`src/rtl/playlist_scheduler.sv`:
```
// playlist_scheduler
//   Sequences the AutoPlay song player through a playlist. It holds the player
//   in reset between songs, presents the song index on selected_song, inserts
//   a GAP_CYCLES-long silent gap after each finished song, and reacts to the
//   start/stop/next/prev button pulses and the player's song_done pulse.
//
//   Optional feature macro: PLAYLIST_SHUFFLE_EN
//     When defined, it adds the input 'shuffle'. An 8-bit LFSR then picks the
//     song that follows a finished song (never the same song twice in a row).
//     With loop_mode=0, playback stops after NUM_SONGS songs have completed.
//
// Ports
//   clk            system clock
//   reset          asynchronous, active-low reset
//   start          pulse: begin playback at current index (IDLE only)
//   stop           pulse: abort playback, back to IDLE
//   next / prev    pulses: step index forward / backward with wrap
//   loop_mode      1 = wrap to song 0 after the last song, 0 = stop there
//   song_done      pulse from player: current song finished
//   shuffle        (PLAYLIST_SHUFFLE_EN only) randomised follow-on song
//   selected_song  song index presented to the player
//   player_rst     active-high player reset (1 = silent)
//   busy           1 whenever not IDLE
//   state_out      IDLE=0, LOAD=1, PLAY=2, GAP=3
module playlist_scheduler #(
    parameter int NUM_SONGS  = 8,
    parameter int SONG_W     = 4,
    parameter int GAP_CYCLES = 1000000
) (
    input  logic              clk,
    input  logic              reset,
    input  logic              start,
    input  logic              stop,
    input  logic              next,
    input  logic              prev,
    input  logic              loop_mode,
    input  logic              song_done,
`ifdef PLAYLIST_SHUFFLE_EN
    input  logic              shuffle,
`endif
    output logic [SONG_W-1:0] selected_song,
    output logic              player_rst,
    output logic              busy,
    output logic [1:0]        state_out
);

    typedef enum logic [1:0] {IDLE = 2'd0, LOAD = 2'd1, PLAY = 2'd2, GAP = 2'd3} state_t;

    localparam int                CNT_W    = $clog2(GAP_CYCLES + 1);
    localparam logic [SONG_W-1:0] LAST     = SONG_W'(NUM_SONGS - 1);
    localparam logic [CNT_W-1:0]  GAP_LOAD = CNT_W'(GAP_CYCLES - 1);

    state_t              state, state_nxt;
    logic [SONG_W-1:0]   idx, idx_nxt;
    logic [SONG_W-1:0]   sel_nxt;
    logic [CNT_W-1:0]    cnt, cnt_nxt;

    function automatic logic [SONG_W-1:0] idx_inc(input logic [SONG_W-1:0] i);
        return (i == LAST) ? '0 : i + 1'b1;
    endfunction

    function automatic logic [SONG_W-1:0] idx_dec(input logic [SONG_W-1:0] i);
        return (i == '0) ? LAST : i - 1'b1;
    endfunction

`ifdef PLAYLIST_SHUFFLE_EN
    localparam int PLAY_W = $clog2(NUM_SONGS + 1);

    logic [7:0]        lfsr;
    logic [PLAY_W-1:0] played, played_nxt;
    logic [SONG_W-1:0] rnd_idx, shuf_idx;

    // Random pick, bumped by one when it would repeat the current song.
    assign rnd_idx  = SONG_W'(32'(lfsr) % NUM_SONGS);
    assign shuf_idx = (rnd_idx == idx) ? idx_inc(rnd_idx) : rnd_idx;

    // Free-running Fibonacci LFSR, taps 8,6,5,4.
    always_ff @(posedge clk or negedge reset) begin
        if (!reset) begin
            lfsr   <= 8'hA5;
            played <= '0;
        end else begin
            lfsr   <= {lfsr[6:0], lfsr[7] ^ lfsr[5] ^ lfsr[4] ^ lfsr[3]};
            played <= played_nxt;
        end
    end
`endif

    // State register.
    always_ff @(posedge clk or negedge reset) begin
        if (!reset) begin
            state         <= IDLE;
            idx           <= '0;
            cnt           <= '0;
            selected_song <= '0;
        end else begin
            state         <= state_nxt;
            idx           <= idx_nxt;
            cnt           <= cnt_nxt;
            selected_song <= sel_nxt;
        end
    end

    // Next-state logic. Priority inside PLAY/GAP: stop > next > prev > rest.
    always_comb begin
        state_nxt = state;
        idx_nxt   = idx;
        cnt_nxt   = cnt;
        sel_nxt   = selected_song;
`ifdef PLAYLIST_SHUFFLE_EN
        played_nxt = played;
`endif
        case (state)
            IDLE: begin
                if (next)      idx_nxt = idx_inc(idx);
                else if (prev) idx_nxt = idx_dec(idx);
                if (start) begin
                    state_nxt = LOAD;
`ifdef PLAYLIST_SHUFFLE_EN
                    played_nxt = '0;
`endif
                end
            end
            LOAD: begin
                sel_nxt   = idx;
                state_nxt = PLAY;
            end
            PLAY: begin
                if (stop) begin
                    state_nxt = IDLE;
                end else if (next) begin
                    idx_nxt   = idx_inc(idx);
                    state_nxt = LOAD;
                end else if (prev) begin
                    idx_nxt   = idx_dec(idx);
                    state_nxt = LOAD;
                end else if (song_done) begin
`ifdef PLAYLIST_SHUFFLE_EN
                    played_nxt = played + 1'b1;
                    if (shuffle) begin
                        idx_nxt = shuf_idx;
                        if (!loop_mode && played_nxt == PLAY_W'(NUM_SONGS)) begin
                            state_nxt = IDLE;
                        end else begin
                            cnt_nxt   = GAP_LOAD;
                            state_nxt = GAP;
                        end
                    end else
`endif
                    begin
                        if (idx != LAST) begin
                            idx_nxt   = idx + 1'b1;
                            cnt_nxt   = GAP_LOAD;
                            state_nxt = GAP;
                        end else begin
                            idx_nxt = '0;
                            if (loop_mode) begin
                                cnt_nxt   = GAP_LOAD;
                                state_nxt = GAP;
                            end else begin
                                state_nxt = IDLE;
                            end
                        end
                    end
                end
            end
            GAP: begin
                if (stop) begin
                    state_nxt = IDLE;
                end else if (next) begin
                    idx_nxt   = idx_inc(idx);
                    state_nxt = LOAD;
                end else if (prev) begin
                    idx_nxt   = idx_dec(idx);
                    state_nxt = LOAD;
                end else if (cnt == '0) begin
                    state_nxt = LOAD;
                end else begin
                    cnt_nxt = cnt - 1'b1;
                end
            end
            default: state_nxt = IDLE;
        endcase
    end

    // Outputs decode straight from the state flops, so they follow reset
    // immediately and never depend on the inputs.
    always_comb begin
        player_rst = (state != PLAY);
        busy       = (state != IDLE);
        state_out  = state;
    end

endmodule
```
`config.mk`:
```
export PLATFORM = ihp-sg13g2
export DESIGN_NAME = playlist_scheduler
export DESIGN_NICKNAME = d
export VERILOG_FILES = /design/src/rtl/playlist_scheduler.sv
export SDC_FILE = /design/constraint.sdc
export NUM_CORES = 1
export LEC_CHECK = 0
export BUFFER_PORTS_ARGS = -buffer_cell sg13g2_buf_2
export CELL_PAD_IN_SITES_DETAIL_PLACEMENT = 2
export CELL_PAD_IN_SITES_GLOBAL_PLACEMENT = 2
export CORE_MARGIN = 20
export CORE_UTILIZATION = 43
export CTS_CLUSTER_SIZE = 7
export DETAILED_ROUTE_END_ITERATION = 16
export GPL_ROUTABILITY_DRIVEN = 0
export HOLD_SLACK_MARGIN = 0.06
export PLACE_DENSITY = 0.9
export SKIP_LAST_GASP = 1
export SYNTH_ARGS = -nofsm -noshare
export SYNTH_HDL_FRONTEND = slang
export SYNTH_SLANG_ARGS = --single-unit
```
`constraint.sdc`:
```
create_clock -name clk -period 3.6 [get_ports clk]
set_input_delay 0.36 -clock clk [delete_from_list [all_inputs] [get_ports clk]]
set_output_delay 0.36 -clock clk [all_outputs]
set_load 0.03 [all_outputs]
```
==> flow_summary.rst, run 1 <==
.. list-table::
   :header-rows: 1

   * - Metric
     - Value
   * - Outcome
     - finished clean
   * - Die boundary width
     - 124 microns
   * - Critical path capture point type
     - flop
   * - Post-synthesis register bit count
     - 30
   * - Most common cell after layout, fill and taps aside
     - sg13g2_dfrbpq_1
   * - Worst r2r src
     - cnt[0]
   * - Num tapcells
     - 0
   * - H-tree depth
     - 3
   * - Hold Worst Slack
     - approximately 300 ps
   * - Global-route wire length before repair
     - 10100 microns
   * - Hold path startpoint
     - idx[3]
   * - Proportion of layout cells with a drive suffix above 1
     - 13.1%
   * - Part of the Yosys area used for sequential elements
     - between 40 and 50%
   * - Final min period
     - 1540 ps
   * - Clock root buffer
     - sg13g2_buf_4
   * - Worst setup path class
     - reg2reg
   * - Maximum fanout along the worst path
     - 8
   * - Combined area of all synthesized cells
     - 0.00304 sq mm
   * - Worst Setup Slack post-DPL
     - 2030 ps
   * - Routed wl Metal3
     - 2450 microns
   * - Portion of synthesized cell area occupied by the leading cell type
     - 48.3%
   * - Top cells by area, synth
     - sg13g2_dfrbpq_1 (48%), sg13g2_o21ai_1 (6.0%), sg13g2_a21oi_1 (4.8%)
   * - Vias in the first global route
     - 1548
   * - Mapped Cells
     - ~180
   * - Full die area
     - 0.0154 sq mm
   * - Area of the core region
     - around 0.0066 sq mm
   * - Largest net degree at the start of global routing
     - 9
   * - R2r setup slk
     - 2060 ps
   * - GR Overflow Total
     - 0
   * - Hold-fix buffers at CTS
     - 0
   * - R2R Path End
     - cnt[10]
   * - Die height
     - 124 microns
   * - Number of violations of the max-capacitance limit
     - 0
   * - Cell area after placement
     - between 0.003 and 0.004 sq mm
   * - Maximum number of buffers from clock root to sink
     - 2
   * - Dominant cell type by area after synthesis
     - sg13g2_dfrbpq_1
   * - Site Rows
     - 21
   * - Clock skew
     - a little over 7 ps
   * - Commonest cells after routing, fill and taps aside
     - sg13g2_dfrbpq_1 (30), sg13g2_o21ai_1 (20), sg13g2_a21oi_1 (16)
   * - Unrepaired setup endpoints after global routing
     - false
   * - Starting DRC count in detailed routing
     - 39
   * - CP required
     - 3700 ps
   * - Diodes inserted
     - 0
   * - Pins over their fanout limit
     - 0
   * - Synthesis-to-layout area growth
     - 8.34%
   * - Routed WL
     - around 6300 microns
   * - TritonCTS clock tree
     - built
   * - Number of buffers created by CTS
     - 9
   * - Net count of the mapped netlist
     - 192
   * - Max-slew violation count
     - 0
   * - Min setup slack post-route
     - 2060 ps
   * - Fmax
     - 0.650 GHz
   * - IO Port Bufs
     - 15
   * - Part of the cycle the worst path needs
     - 42.7%
   * - Kind of launch point of the worst setup path
     - flop
   * - Number of remaining DRC errors
     - 0
   * - Initial antenna violation count
     - 0
   * - Vias post-DR
     - between 1k and 1.5k
   * - Average cell area after synthesis
     - 16.5 sq um
   * - End point of the most critical hold path
     - idx[3]
   * - Tot Pwr
     - around 1.1 mW
   * - Count of antenna-violating nets left after detailed routing
     - 0
   * - Count of cells along the worst register-to-register path
     - 7
   * - Slew Limit Headroom
     - 86.1%
   * - Count of different cell masters after synthesis
     - 31
   * - Post-route cell area
     - approximately 0.0033 sq mm
   * - Worst-Skew Late Latency
     - 230 ps
   * - Clock transition at path regs
     - about 40 ps
   * - Initial core utilization
     - 45.9%
   * - Dominant register cell in the synthesized netlist
     - sg13g2_dfrbpq_1
   * - Count of nets after finishing
     - 222
   * - Routed Metal4 length
     - 97 microns
   * - Num Clock Sinks
     - 30
   * - Setup-failing EPs final
     - 0
   * - Hold Fails Final Rpt
     - 0
   * - Ports placed on the boundary
     - 16
   * - Arrival time reported for the critical path endpoint
     - 1640 ps
   * - Setup TNS
     - 0 ps
   * - Lkg Pwr
     - 215 nW
   * - Maximum resistive drop on vdd
     - 3.86 mV
   * - Synth warn
     - 1
   * - Cells on Worst Hold Path
     - 1
   * - Class of the tightest hold or removal check
     - reg2reg
   * - Average wire per cell in the routed design
     - 29.5 microns
   * - Dpl hpwl
     - ~4700 microns
   * - Top layer reached by signal wires
     - Metal4
   * - Buffer count from post-CTS setup fixing
     - 0
   * - Count of instances resized after the clock tree is built
     - 0
   * - Iteration count of the initial detailed-routing pass
     - 4
   * - Critical path startpoint
     - cnt[0]
   * - Aggregate global-route resource usage
     - 5.89%
   * - Pwr/cell area
     - 326 mW/mm^2
   * - Worst slew pin tran
     - 349 ps
   * - Ratio of routed vias to standard cells
     - approximately 7.0
   * - Wire length on Metal2
     - roughly 3800 microns
[Yosys cell counts, types with 2 or more instances]
cell,number
sg13g2_nand2_1,9
sg13g2_dfrbpq_1,30
sg13g2_and2_1,4
sg13g2_nor2_1,11
sg13g2_a21oi_1,16
sg13g2_or4_1,3
sg13g2_buf_8,3
sg13g2_nand3_1,7
sg13g2_nor2b_1,3
sg13g2_nand4_1,6
sg13g2_o21ai_1,20
sg13g2_buf_2,2
sg13g2_mux2_1,4
sg13g2_nor4_2,2
sg13g2_inv_1,10
sg13g2_a21o_1,9
sg13g2_a22oi_1,4
sg13g2_nor3_1,11
sg13g2_nand3b_1,2
sg13g2_or2_1,3
sg13g2_nor4_1,4
sg13g2_xnor2_1,6
sg13g2_nand2b_1,7
[critical path: stages, from the launching register on]
cell             delay (ps)
sg13g2_dfrbpq_1         240
sg13g2_nor4_2           230
sg13g2_and4_1           240
sg13g2_buf_1            180
sg13g2_a221oi_1         150
sg13g2_buf_1            200
sg13g2_nand2b_1         130
sg13g2_nand3_1           50
[through the flow]
stage	cells	util, %
after floorplan	184	-
after global placement	203	47.6
after detailed placement	203	47.6
after CTS	214	49.8
after global routing	214	49.8
final	214	49.8
[how the worst max path moves through the flow]
| stage | endpoint | slack, ps | depth (start not counted) |
|---|---|---|---|
| 2_1_floorplan | idx[2] | 2350 | 6 |
| 3_3_place_gp | cnt[8] | 2090 | 7 |
| 3_5_place_dp | cnt[8] | 2030 | 7 |
| 4_1_cts | cnt[8] | 2080 | 7 |
| 5_1_grt | cnt[10] | 1980 | 7 |
| 6_report | cnt[10] | 2060 | 7 |
[per-layer routing]
layer | up-vias | GRT usage, %
Metal1 | 742 | -
Metal2 | 735 | 17.0
Metal3 | 16 | 7.79
Metal4 | 0 | 0
Metal5 | - | 0
[sequential cells by signal (all words and copies together), names as in the netlist]
register and cells:
cnt 20, idx 4, state_out 2, selected_song 4
[cells by family after synthesis]
group           share of synthesized area, %
compound gates                          16.9
xor+xnor                                3.34
buf+inv                                 4.95
flops                                   48.3
mux                                     2.38
simple gates                            24.2
[final cells by class]
cell class,instances,area (sq um)
Timing Repair Buffer,25,209
Inverter,10,54.4
Clock inverter,2,10.9
Fill cell,443,3330
Clock buffer,9,131
Multi-Input combinational cell,138,1420
Sequential cell,30,1470
[where the power goes]
group	switching (mW)	internal, mW	total [mW]
clock network	0.0829	0.0929	0.176
logic	0.150	0.107	0.257
registers	0.0725	0.571	0.643
Note: power is estimated with default switching activity, not from simulation.
==> run 2: changes to the inputs <==
ABC_AREA = 1   (was unset)
CORE_UTILIZATION = 34   (was 43)
PLACE_DENSITY = 0.8   (was 0.9)
clock period = 1.32 ns   (was 3.6 ns; I/O delays follow)
==> flow_summary.rst, run 2 <==
.. list-table::
   :header-rows: 1

   * - Metric
     - Value
   * - Outcome
     - finished with violations
   * - Violations in the final reports
     - negative setup slack
   * - Portion of synthesized cell area occupied by the leading cell type
     - 51.7%
   * - Site Rows
     - 23
   * - Setup TNS
     - -11840 ps
   * - Hold Worst Slack
     - 150 ps
   * - Arrival time reported for the critical path endpoint
     - around 2000 ps
   * - Number of remaining DRC errors
     - 0
   * - Worst r2r src
     - cnt[3]
   * - Critical path capture point type
     - flop
   * - Clock root buffer
     - sg13g2_buf_4
   * - Largest registers
     - cnt x20, idx x4, selected_song x4
   * - Worst-Skew Late Latency
     - between 200 and 250 ps
   * - Largest net degree at the start of global routing
     - 9
   * - Lkg Pwr
     - approximately 270 nW
   * - Kind of launch point of the worst setup path
     - flop
   * - Ratio of routed vias to standard cells
     - 5.42
   * - Area of the core region
     - a little under 0.008 sq mm
   * - Slew Limit Headroom
     - 87.4%
   * - Number of buffers created by CTS
     - 9
   * - Hold Fails Final Rpt
     - 0
   * - Unrepaired setup endpoints after global routing
     - true
   * - Routed WL
     - 6960 microns
   * - Vias in the first global route
     - approximately 1.7k
   * - Worst Setup Slack post-DPL
     - -317 ps
   * - Part of the Yosys area used for sequential elements
     - 51.7%
   * - Full die area
     - 0.0173 sq mm
   * - Setup-failing EPs final
     - 22
   * - Commonest cells after routing, fill and taps aside
     - sg13g2_buf_1 (68), sg13g2_inv_1 (41), sg13g2_o21ai_1 (28), sg13g2_dfrbpq_1 (28), sg13g2_nor2_1 (23)
   * - Die height
     - 131 microns
   * - Average wire per cell in the routed design
     - between 20 and 25 microns
   * - Routed Metal4 length
     - 166 microns
   * - Starting DRC count in detailed routing
     - 54
   * - H-tree depth
     - 3
   * - CP required
     - 1420 ps
   * - Maximum resistive drop on vdd
     - around 11 mV
   * - Dominant register cell in the synthesized netlist
     - sg13g2_dfrbpq_1
   * - Proportion of layout cells with a drive suffix above 1
     - 15.7%
   * - Global-route wire length before repair
     - 11000 microns
   * - Synthesis-to-layout area growth
     - 30.5%
   * - Class of the tightest hold or removal check
     - in2async
   * - Fillcell total
     - about 560
   * - Synth warn
     - 1
   * - Routed wl Metal3
     - 2650 microns
   * - Num Clock Sinks
     - 30
   * - Mapped Cells
     - around 200
   * - Aggregate global-route resource usage
     - under 10%
   * - Worst slew pin tran
     - 316 ps
   * - Clock transition at path regs
     - 40 ps
   * - Final Util
     - 46.8%
   * - Combined area of all synthesized cells
     - 0.00284 sq mm
   * - Dominant cell type by area after synthesis
     - sg13g2_dfrbpq_1
   * - Average cell area after synthesis
     - 14.6 sq um
   * - Worst setup path class
     - reg2reg
   * - Fmax
     - 0.519 GHz
   * - Vias post-DR
     - 1589
   * - Register with the highest flop count
     - cnt
   * - Net count of the mapped netlist
     - roughly 200
   * - Ports placed on the boundary
     - 16
   * - Count of nets after finishing
     - 296
   * - Number of flip-flops in the largest register
     - 20
   * - Initial antenna violation count
     - 0
   * - Dpl hpwl
     - 4500 microns
   * - Count of different cell masters after synthesis
     - 22
   * - Count of cells along the worst register-to-register path
     - 15
   * - Most common cell after layout, fill and taps aside
     - sg13g2_buf_1
   * - Count of antenna-violating nets left after detailed routing
     - 0
   * - Number of violations of the max-capacitance limit
     - 0
   * - Pwr/cell area
     - 873 mW/mm^2
   * - Clock skew
     - 9.16 ps
   * - Maximum fanout along the worst path
     - 3
   * - IO Port Bufs
     - 15
   * - TritonCTS clock tree
     - built
   * - Post-synthesis register bit count
     - 30
   * - Min setup slack post-route
     - -609 ps
   * - Pins over their fanout limit
     - 0
   * - Critical path startpoint
     - cnt[3]
   * - Wire length on Metal2
     - 4140 microns
   * - Num tapcells
     - 0
   * - Iteration count of the initial detailed-routing pass
     - 4
   * - Max-slew violation count
     - 0
   * - Die boundary width
     - 131 microns
   * - GR Overflow Total
     - 0
   * - Hold-fix buffers at CTS
     - 0
   * - Diodes inserted
     - 0
   * - Top-count cell post-synth
     - sg13g2_inv_1
   * - Part of the cycle the worst path needs
     - 146%
   * - Top cells by area, synth
     - sg13g2_dfrbpq_1 (52%), sg13g2_o21ai_1 (8.9%), sg13g2_inv_1 (7.7%)
   * - Final min period
     - 1930 ps
   * - Maximum number of buffers from clock root to sink
     - 2
   * - Commonest cells in the netlist
     - sg13g2_inv_1 (40), sg13g2_dfrbpq_1 (30), sg13g2_o21ai_1 (28)
   * - Initial core utilization
     - 35.9%
run 2: area by class of cell:
class	count	area [sq um]	share of cell area (%)
flip-flops and latches	30	1470	39.7
multi-input cells	122	1140	30.8
repair buffers	84	693	18.7
inverters	41	227	6.11
clock buffers	14	167	4.49
clock inverters	2	10.9	0.293
run 2: what timing repair did:
action / 4_1_cts / 5_1_grt
gates resized for setup: 8 / 6
pin swaps: 5 / 11
endpoints found under the setup margin: 22 / 22
cloned: 0 / 0
setup buffers: 28 / 9
run 2: per-stage QoR:
step                instance area, sq um  instances  power [mW]
floorplan                           2860        195        2.33
global placement                    3270        249        2.62
detailed placement                  3270        249        2.66
CTS                                 3680        292        3.25
global route                        3710        293        3.45
finish                              3710        293        3.24
run 2: layer usage:
| layer | vias up | global-route usage (%) | share of wire [%] |
|---|---|---|---|
| Metal3 | 28 | 7.92 | 38 |
| Metal1 | 846 | - | - |
| Metal2 | 715 | 16.0 | 60 |
| Metal5 | - | 0 | 0 |
| Metal4 | 0 | 0.353 | 2.4 |
run 2: power breakdown:
part | switching (mW) | internal, mW
clock | 0.234 | 0.296
sequential | 0.120 | 1.65
combinational | 0.584 | 0.359
run 2: critical path, cell delays in order, from the launching register on:
cell             delay, ps
sg13g2_dfrbpq_1        190
sg13g2_inv_1            60
sg13g2_nand4_1         200
sg13g2_nor3_2          150
sg13g2_nand4_1         110
sg13g2_buf_2           110
sg13g2_nor3_2          120
sg13g2_nand3_1         130
sg13g2_buf_1           100
sg13g2_buf_1            60
sg13g2_buf_1            70
sg13g2_buf_1           120
sg13g2_nor2_1          130
sg13g2_buf_1           120
sg13g2_o21ai_1          90
sg13g2_nand2_1          50
run 2: path summary, 6_finish.rpt:
path                           endpoint  slack (ps)
hold reg to reg                  idx[3]         290
setup / recovery                cnt[14]        -610
setup reg to reg                cnt[14]        -610
max in group asynchronous       cnt[17]         920
hold / removal                   idx[3]         150
min in group clk           state_out[1]         150
run 2: cells by family after synthesis:
family / share of synthesized area, %
XOR/XNOR: 3.57
AO/OA/AOI/OAI: 16.1
AND/OR/NAND/NOR: 19.1
flip-flops: 51.7
multiplexers: 0.638
buffers and inverters: 8.93
==> run 3: changes to the inputs <==
==> constraint.sdc (replaced) <==
create_clock -name clk -period 1.32 [get_ports clk]
set_input_delay 0.066 -clock clk [delete_from_list [all_inputs] [get_ports clk]]
set_output_delay 0.066 -clock clk [all_outputs]
set_load 0.03 [all_outputs]
==> flow_summary.rst, run 3 (same netlist as run 2, synthesis figures left out) <==
.. list-table::
   :header-rows: 1

   * - Metric
     - Value
   * - Outcome
     - finished with violations
   * - Violations in the final reports
     - negative setup slack
   * - Fillcell total
     - 545
   * - Vias in the first global route
     - 1704
   * - IO Port Bufs
     - 15
   * - Proportion of layout cells with a drive suffix above 1
     - 17.0%
   * - Critical path capture point type
     - flop
   * - Worst slew pin tran
     - 316 ps
   * - Most repeated library cell on the critical path
     - sg13g2_nor3_2
   * - Area of the core region
     - 0.00793 sq mm
   * - Number of remaining DRC errors
     - 0
   * - Cell at the slowest stage of the critical path
     - sg13g2_dfrbpq_2
   * - Full die area
     - 0.0173 sq mm
   * - Largest registers
     - cnt x20, idx x4, selected_song x4
   * - Maximum fanout along the worst path
     - 8
   * - TritonCTS clock tree
     - built
   * - Pwr/cell area
     - about 870 mW/mm^2
   * - Routed WL
     - between 6000 and 7000 microns
   * - Slew Limit Headroom
     - 87.4%
   * - Worst r2r src
     - cnt[1]
   * - H-tree depth
     - 3
   * - Dpl hpwl
     - 4640 microns
   * - Class of the tightest hold or removal check
     - in2async
   * - Arrival time reported for the critical path endpoint
     - 1890 ps
   * - Num Clock Sinks
     - 30
   * - Number of violations of the max-capacitance limit
     - 0
   * - Biggest cell delay along the critical path
     - approximately 190 ps
   * - Die height
     - roughly 130 microns
   * - Diodes inserted
     - 0
   * - Bufs and invs on worst path
     - 2
   * - Fmax
     - between 0.5 and 0.6 GHz
   * - Power dissipated by switching net loads
     - 0.941 mW
   * - Clock transition at path regs
     - 40 ps
   * - CP Cell Sequence
     - nor2_2, nand4_1, nor3_2, nand4_1, nor3_2, nand3_1, nor3_2, nand3_1, nand2_2, buf_1, nor2_2, buf_8, o21ai_1, o21ai_1
   * - Proportion of total power due to net switching
     - 29.1%
   * - Most common cell after layout, fill and taps aside
     - sg13g2_buf_1
   * - Critical path startpoint
     - cnt[1]
   * - Kind of launch point of the worst setup path
     - flop
   * - Clock root buffer
     - sg13g2_buf_4
   * - Portion of total power attributed to sequential cells
     - 54.6%
   * - Global-route wire length before repair
     - 10500 microns
   * - Site Rows
     - 23
   * - GR Overflow Total
     - 0
   * - Worst-Skew Late Latency
     - about 220 ps
   * - Vias post-DR
     - 1552
   * - Maximum number of buffers from clock root to sink
     - 2
   * - Lkg Pwr
     - 274 nW
   * - Clock power frac
     - between 10% and 20%
   * - Aggregate global-route resource usage
     - 5.49%
   * - CP required
     - 1420 ps
   * - Average wire per cell in the routed design
     - 22.4 microns
   * - Setup-failing EPs final
     - 22
   * - Iteration count of the initial detailed-routing pass
     - 4
   * - Initial antenna violation count
     - 0
   * - Ratio of routed vias to standard cells
     - 5.37
   * - Cell Count Post-Placement
     - 248
   * - Count of nets after finishing
     - 292
   * - Part of the cycle the worst path needs
     - 136%
   * - Min setup slack post-route
     - -470 ps
   * - Largest net degree at the start of global routing
     - 9
   * - Maximum resistive drop on vdd
     - ~5.3 mV
   * - Starting DRC count in detailed routing
     - 70
   * - Commonest cells after routing, fill and taps aside
     - sg13g2_buf_1 (62), sg13g2_inv_1 (41), sg13g2_o21ai_1 (28), sg13g2_dfrbpq_1 (28), sg13g2_nor2_1 (23)
   * - Combinational Power Share
     - 28.6%
   * - Synthesis-to-layout area growth
     - 30.0%
   * - Non-filler cells in the finished layout
     - 289
   * - Category of cells accounting for the largest share of critical-path delay
     - simple AND/OR/NAND/NOR gates
   * - Final min period
     - 1790 ps
   * - Ports placed on the boundary
     - 16
   * - Register with the highest flop count
     - cnt
   * - Max-slew violation count
     - 0
   * - Worst Setup Slack post-DPL
     - -440 ps
   * - Number of flip-flops in the largest register
     - 20
   * - Die boundary width
     - 131 microns
   * - Number of buffers created by CTS
     - 9
   * - Initial core utilization
     - 35.9%
   * - Unrepaired setup endpoints after global routing
     - true
   * - Design internal power
     - about 2.3 mW
   * - Num tapcells
     - 0
   * - Pins over their fanout limit
     - 0
   * - Setup TNS
     - -9450 ps
   * - Worst setup path class
     - reg2reg
   * - Hold Fails Final Rpt
     - 0
   * - Clock skew
     - 7.70 ps
   * - Count of antenna-violating nets left after detailed routing
     - 0
==> run 3: cell count changes in the layout (fill, tap and decap cells not counted) <==
cell                  delta
sg13g2_inv_4             +2
sg13g2_buf_2             +3
sg13g2_and2_2            +1
sg13g2_buf_1             -6
sg13g2_dlygate4sd3_1     +1
sg13g2_buf_4             -2
sg13g2_inv_2             -2
sg13g2_and2_1            -1
sg13g2_nand2_2           +1
sg13g2_nand2_1           -1
==> run 3: metal layers <==
metal	GRT usage, %	vias up	wire length (microns)
Metal1	-	839	-
Metal2	15.2	691	3890
Metal3	7.56	22	2410
Metal4	0.190	0	161
Metal5	0	-	0
==> run 3: area by class of cell <==
type,instances,area [sq um],area share [%]
Clock buffer,14,167,4.51
Timing Repair Buffer,80,664,18.0
Clock inverter,2,10.9,0.294
Multi-Input combinational cell,122,1150,31.1
Inverter,41,234,6.33
Sequential cell,30,1470,39.8
==> run 3: final timing paths <==
| check | end | slack, ps | cells past startpoint |
|---|---|---|---|
| max reg2reg | cnt[7] | -470 | 14 |
| min reg2reg | idx[3] | 290 | 2 |
| min | idx[3] | 80 | 1 |
| max in group asynchronous | cnt[1] | 840 | 3 |
| max | cnt[7] | -470 | 14 |
| min in group clk | idx[1] | 160 | 5 |
==> run 3: timing repair <==
item,in CTS,in global routing
pin swaps,5,9
setup endpoints to repair,22,22
setup buffers,26,8
resized for setup,12,6
hold endpoints to repair,1,0
hold buffers,1,0
==> run 3: per-stage QoR <==
stage          hold WS [ps]  total power [mW]  cell area (sq um)  utilization [%]
3_5_place_dp            290              2.67               3260             41.1
6_report               81.3              3.23               3700             46.6
2_1_floorplan           163              2.33               2860                -
5_1_grt                62.1              3.43               3700             46.6
3_3_place_gp            282              2.62               3260             41.1
4_1_cts                74.0              3.25               3680             46.5
==> run 3: power by group through the flow <==
stage          registers [mW]  logic [mW]  clock network (mW)
3_5_place_dp             1.78       0.889                   0
4_1_cts                  1.76       0.919               0.563
6_report                 1.76       0.925               0.544
2_1_floorplan            1.83       0.498                   0
3_3_place_gp             1.77       0.857                   0
5_1_grt                  1.79        1.04               0.604
